--- src/rtl/dot_product_feeder.sv ---
// Operand sequencer for the dot_product unit: buffers one kernel and one image window,
// then streams element pairs with valid/first/last framing and ready back-pressure.
module dot_product_feeder #(
  parameter int size  = 8,
  parameter int width = 8
) (
  input  logic             clk,
  input  logic             reset,
  input  logic             filter_wr_en,
  input  logic [width-1:0] filter_wr_data,
  input  logic             image_wr_en,
  input  logic [width-1:0] image_wr_data,
  input  logic             start,
  input  logic             out_ready,
  output logic [width-1:0] filterInput,
  output logic [width-1:0] imageInput,
  output logic             out_valid,
  output logic             out_first,
  output logic             out_last,
  output logic             filter_full,
  output logic             image_full,
  output logic             busy,
  output logic             done
);

  localparam int CW = $clog2(size + 1);
  localparam int IW = (size > 1) ? $clog2(size) : 1;
  localparam logic [CW-1:0] FULL_CNT = CW'(size);
  localparam logic [IW-1:0] LAST_IDX = IW'(size - 1);

  typedef enum logic [1:0] {IDLE, STREAM, DONE} state_t;

  state_t           state_q, state_d;
  logic [CW-1:0]    fcnt_q, fcnt_d;
  logic [CW-1:0]    icnt_q, icnt_d;
  logic [IW-1:0]    idx_q, idx_d;
  logic [width-1:0] fbuf_q [size];
  logic [width-1:0] fbuf_d [size];
  logic [width-1:0] ibuf_q [size];
  logic [width-1:0] ibuf_d [size];
  logic             xfer;

  assign out_valid   = (state_q == STREAM);
  assign xfer        = out_valid && out_ready;
  assign out_first   = out_valid && (idx_q == '0);
  assign out_last    = out_valid && (idx_q == LAST_IDX);
  assign filterInput = out_valid ? fbuf_q[idx_q] : '0;
  assign imageInput  = out_valid ? ibuf_q[idx_q] : '0;
  assign filter_full = (fcnt_q == FULL_CNT);
  assign image_full  = (icnt_q == FULL_CNT);
  assign busy        = (state_q != IDLE);
  assign done        = (state_q == DONE);

  always_comb begin
    state_d = state_q;
    fcnt_d  = fcnt_q;
    icnt_d  = icnt_q;
    idx_d   = idx_q;
    fbuf_d  = fbuf_q;
    ibuf_d  = ibuf_q;
    case (state_q)
      IDLE: begin
        // Buffers only accept appends while idle; full flags lag the filling write by a cycle.
        if (filter_wr_en && !filter_full) begin
          fbuf_d[fcnt_q[IW-1:0]] = filter_wr_data;
          fcnt_d                 = fcnt_q + 1'b1;
        end
        if (image_wr_en && !image_full) begin
          ibuf_d[icnt_q[IW-1:0]] = image_wr_data;
          icnt_d                 = icnt_q + 1'b1;
        end
        if (start && filter_full && image_full) begin
          state_d = STREAM;
          idx_d   = '0;
        end
      end
      STREAM: begin
        if (xfer) begin
          if (idx_q == LAST_IDX) begin
            state_d = DONE;
            idx_d   = '0;
          end else begin
            idx_d = idx_q + 1'b1;
          end
        end
      end
      DONE: begin
        // Filter stays resident for the next window; only the image is released.
        icnt_d  = '0;
        state_d = IDLE;
      end
      default: state_d = IDLE;
    endcase
  end

  always_ff @(posedge clk) begin
    if (reset) begin
      state_q <= IDLE;
      fcnt_q  <= '0;
      icnt_q  <= '0;
      idx_q   <= '0;
    end else begin
      state_q <= state_d;
      fcnt_q  <= fcnt_d;
      icnt_q  <= icnt_d;
      idx_q   <= idx_d;
    end
  end

  always_ff @(posedge clk) begin
    fbuf_q <= fbuf_d;
    ibuf_q <= ibuf_d;
  end

endmodule

--- config.mk ---
export PLATFORM = asap7
export DESIGN_NAME = dot_product_feeder
export DESIGN_NICKNAME = d
export VERILOG_FILES = /design/src/rtl/dot_product_feeder.sv
export SDC_FILE = /design/constraint.sdc
export NUM_CORES = 1
export LEC_CHECK = 0
export ABC_AREA = 1
export BUFFER_PORTS_ARGS = -buffer_cell BUFx2_ASAP7_75t_R
export CAP_MARGIN = 20
export CORE_ASPECT_RATIO = 1.5
export CORE_MARGIN = 0.75
export CORE_UTILIZATION = 45
export CORNER = WC
export DETAILED_ROUTE_END_ITERATION = 10
export PLACE_DENSITY = 0.66
export SLEW_MARGIN = 0
export SYNTH_ARGS = -nofsm -noshare
export SYNTH_HDL_FRONTEND = slang
export SYNTH_SLANG_ARGS = --single-unit
--- constraint.sdc ---
# times in ps, capacitances in fF
create_clock -name clk -period 380 [get_ports clk]
set_input_delay 0 -clock clk [delete_from_list [all_inputs] [get_ports clk]]
set_output_delay 0 -clock clk [all_outputs]
set_load 10 [all_outputs]
==> results.sh <==
export IMPL_synthDistinctLibCells=24
export IMPL_fin_tns_setup_ps=-1933
export IMPL_via_per_inst=6.58
export IMPL_outcome="complete, but fails checks"
export IMPL_cts_buffer_depth=2
export IMPL_grt_pass1_wl_um=3870
export IMPL_finalWeightedCongestion=0.540
export IMPL_synth_fa_ha_area_frac=0
export IMPL_crit_top_cell="OA21x2"
export IMPL_numCtsBuffers=17
export IMPL_rsz0062_at_grt="yes"
export IMPL_synth_top_area_cell="DFFHQNx1"
export IMPL_tritoncts="built"
export IMPL_crit_required_ps=380
export IMPL_ant_nets=0
export IMPL_p_int_uw=821
export IMPL_cp_data_arrival_time_ps=482
export IMPL_vias=8391
export IMPL_relSlewSlack=0.459
export IMPL_finClkSkew_ps=7.47
export IMPL_area_growth_pct=31.1
export IMPL_worstPathMaxFanout=40
export IMPL_die_h_um=21.3
export IMPL_cts_sinks=141
export IMPL_fillers=1274
export IMPL_grt_overflow=0
export IMPL_track_usage=0.0988
export IMPL_die_w_um=14.7
export IMPL_finalNetCount=1138
export IMPL_end_kind="output port"
export IMPL_yosysTopAreaCellShare=0.350
export IMPL_grt_start_max_net_pins=41
export IMPL_seqPwrFrac=0.431
export IMPL_irDropWorstVdd_v=0.00301
export IMPL_drv_slew=0
export IMPL_power_uw=1130
export IMPL_p_sw_uw=310
export IMPL_place_area_um2=128
export IMPL_fmax_mhz=2070
export IMPL_drive_gt1_frac=0.397
export IMPL_port_buffer_count=44
export IMPL_syn_avg_cell_area_um2=0.127
export IMPL_yosys_top_cells_area="DFFHQNx1 (35%), OAI21x1 (16%), NAND2x1 (11%), NAND3x1 (8.9%), OA21x2 (5.7%)"
export IMPL_clk_latency_ps=125
export IMPL_rows=73
export IMPL_crit_slowest_cell="DFFHQNx3"
export IMPL_netlist_area_um2=118
export IMPL_ys_warn_count=1
export IMPL_synth_seq_area_share=0.350
export IMPL_path_cells="BUFx12f -> OA21x2 -> OA21x2 -> OAI21x1 -> NAND2x2 -> BUFx6f"
export IMPL_clk_pin_slew_ps=23
export IMPL_synth_simple_gate_area_frac=0.240
export IMPL_final_period_utilization=1.27
export IMPL_synth_seq_cells=141
export IMPL_synth_comb_area_leader="compound AO/OA/AOI/OAI gates"
export IMPL_firstDrtPassIters=4
export IMPL_ios=45
export IMPL_core_area_um2=260
export IMPL_post_drt_wl_per_cell_um=1.99
export IMPL_num_antenna_cells=0
export IMPL_cap_viol_max_count=0
export IMPL_setup_viol=67
export IMPL_drt_iter0_drc=120
export IMPL_tightest_slew_ps=173
export IMPL_synth_xor_area_share=0.00136
export IMPL_dp_hpwl_um=1700
export IMPL_place_ws_ps=-9.10
export IMPL_dieArea_um2=313
export IMPL_synth_cells=924
export IMPL_cp_start_kind="register"
export IMPL_drc_errors=0
export IMPL_max_stage_delay_ps=128
export IMPL_syn_num_nets=946
export IMPL_final_hold_viol_count=0
export IMPL_stdcell_area_um2=154
export IMPL_p_comb_frac=0.211
export IMPL_synth_compound_area_frac=0.312
export IMPL_p_per_area_mw_per_mm2=7350
export IMPL_layout_setup_ws_ps=-102
export IMPL_swShare=0.274
export IMPL_failed_checks="negative setup slack"
export IMPL_fin_util=0.593
export IMPL_root_buffer="BUFx4"
export IMPL_grt_pass1_vias=7840
export IMPL_pwr_share_clk=0.358
export IMPL_htree_levels=4
export IMPL_min_path_type="in2reg"
export IMPL_initial_core_util=0.453
export IMPL_period_needed_ps=482
export IMPL_p_leak_uw=2.12
export IMPL_critical_path_class="reg2out"
export IMPL_routed_wl_um=2540
## worst paths after layout
kind                     start  cells after the start            end  slack, ps
setup / recovery      idx_q[0]                      6  imageInput[3]       -102
hold / removal    filter_wr_en                      6      fcnt_q[3]          5
setup reg to reg     icnt_q[2]                      9     ibuf_q[13]        -16
hold reg to reg      fbuf_q[6]                      1      fbuf_q[6]         76
## synthesized netlist by cell type
library cell  instances
AND2x2                5
AND3x1                7
AND4x1                1
AO21x1               61
AOI21x1              47
BUFx2                49
BUFx3                11
BUFx4                 2
BUFx4f                1
BUFx6f               11
DFFHQNx1            141
INVx1               106
INVx2                 4
INVx3                 1
NAND2x1             145
NAND2x2               6
NAND3x1              65
NOR2x1               21
NOR2x2                4
NOR3x1                3
OA21x2               66
OAI21x1             164
OR3x1                 2
XOR2x2                1
## critical path, delay by kind of cell, from the launching register on
kind,cells,cell delay [ps]
compound gates,3,109
simple gates,1,19
buf+inv,2,87
flops,1,128
## routing by layer
metal | vias up | wire length, um | global-route usage | share of wire
M7 | - | 0 | 0 | 0
M6 | 0 | 0 | 0 | 0
M5 | 0 | 38 | 0.0207 | 0.015
M4 | 50 | 117 | 0.0207 | 0.046
M3 | 274 | 1500 | 0.234 | 0.59
M2 | 4694 | 888 | 0.197 | 0.35
M1 | 3373 | - | - | -
## state kept, by name (all words and copies together), names as in the netlist
name     count
state_q      2
idx_q        3
fcnt_q       4
fbuf_q      64
icnt_q       4
ibuf_q      64
## power groups by stage
stage | clock [uW] | sequential [uW] | combinational [uW]
final | 406 | 489 | 239
after floorplan | 0 | 495 | 181
after CTS | 408 | 489 | 215
after global routing | 421 | 492 | 252
after global placement | 0 | 501 | 198
after detailed placement | 0 | 501 | 201
## area by class of cell
class / instances / area, um2 / area share
Clock inverter: 7 / 0.656 / 0.00426
Inverter: 111 / 5.22 / 0.0339
Tap cell: 146 / 4.26 / 0.0276
Multi-Input combinational cell: 599 / 71.6 / 0.464
Clock buffer: 25 / 5.72 / 0.0371
Sequential cell: 141 / 41.2 / 0.267
Timing Repair Buffer: 246 / 25.5 / 0.166
## cells by family (layout without fill, tap and decap cells)
kind of cell	after synthesis	in the layout
compound gates	338	338
xor+xnor	1	1
buf+inv	185	389
flops	141	141
simple gates	259	260
## cells in the final DEF, fill, tap and decap left out
cell,instances
BUFx4,2
XOR2x2,1
NOR3x1,1
OAI21x1,164
AND3x4,1
OR3x1,2
AO21x1,61
BUFx12f,13
BUFx6f,60
NOR2x2,14
OA21x2,66
NAND2x1,115
NAND3x1,38
DFFHQNx3,1
BUFx10,19
INVx6,2
AND4x1,1
AND3x1,6
BUFx2,137
BUFx24,4
INVx2,10
AND2x4,2
INVx5,3
AOI21x1,47
BUFx4f,3
DFFHQNx1,139
INVx4,3
DFFHQNx2,1
AND2x2,3
NAND2x2,37
BUFx5,1
NAND3x2,27
NOR2x1,11
BUFx3,32
INVx1,96
INVx3,4
NOR3x2,2
## per-stage QoR
step	hold slack, ps	instances
finish	5.12	1275
global route	1.63	1275
CTS	5.02	1234
detailed placement	57.2	1117
global placement	56.5	1117
floorplan	19.7	924
## repair_timing
item	CTS	global route
setup endpoints to repair	74	122
resized for setup	104	111
pin swaps	2	63
gates cloned	3	8
hold buffers	74	0
setup buffers	9	37
hold endpoints to repair	141	0
No activity file was read; power rests on OpenSTA's default activity.
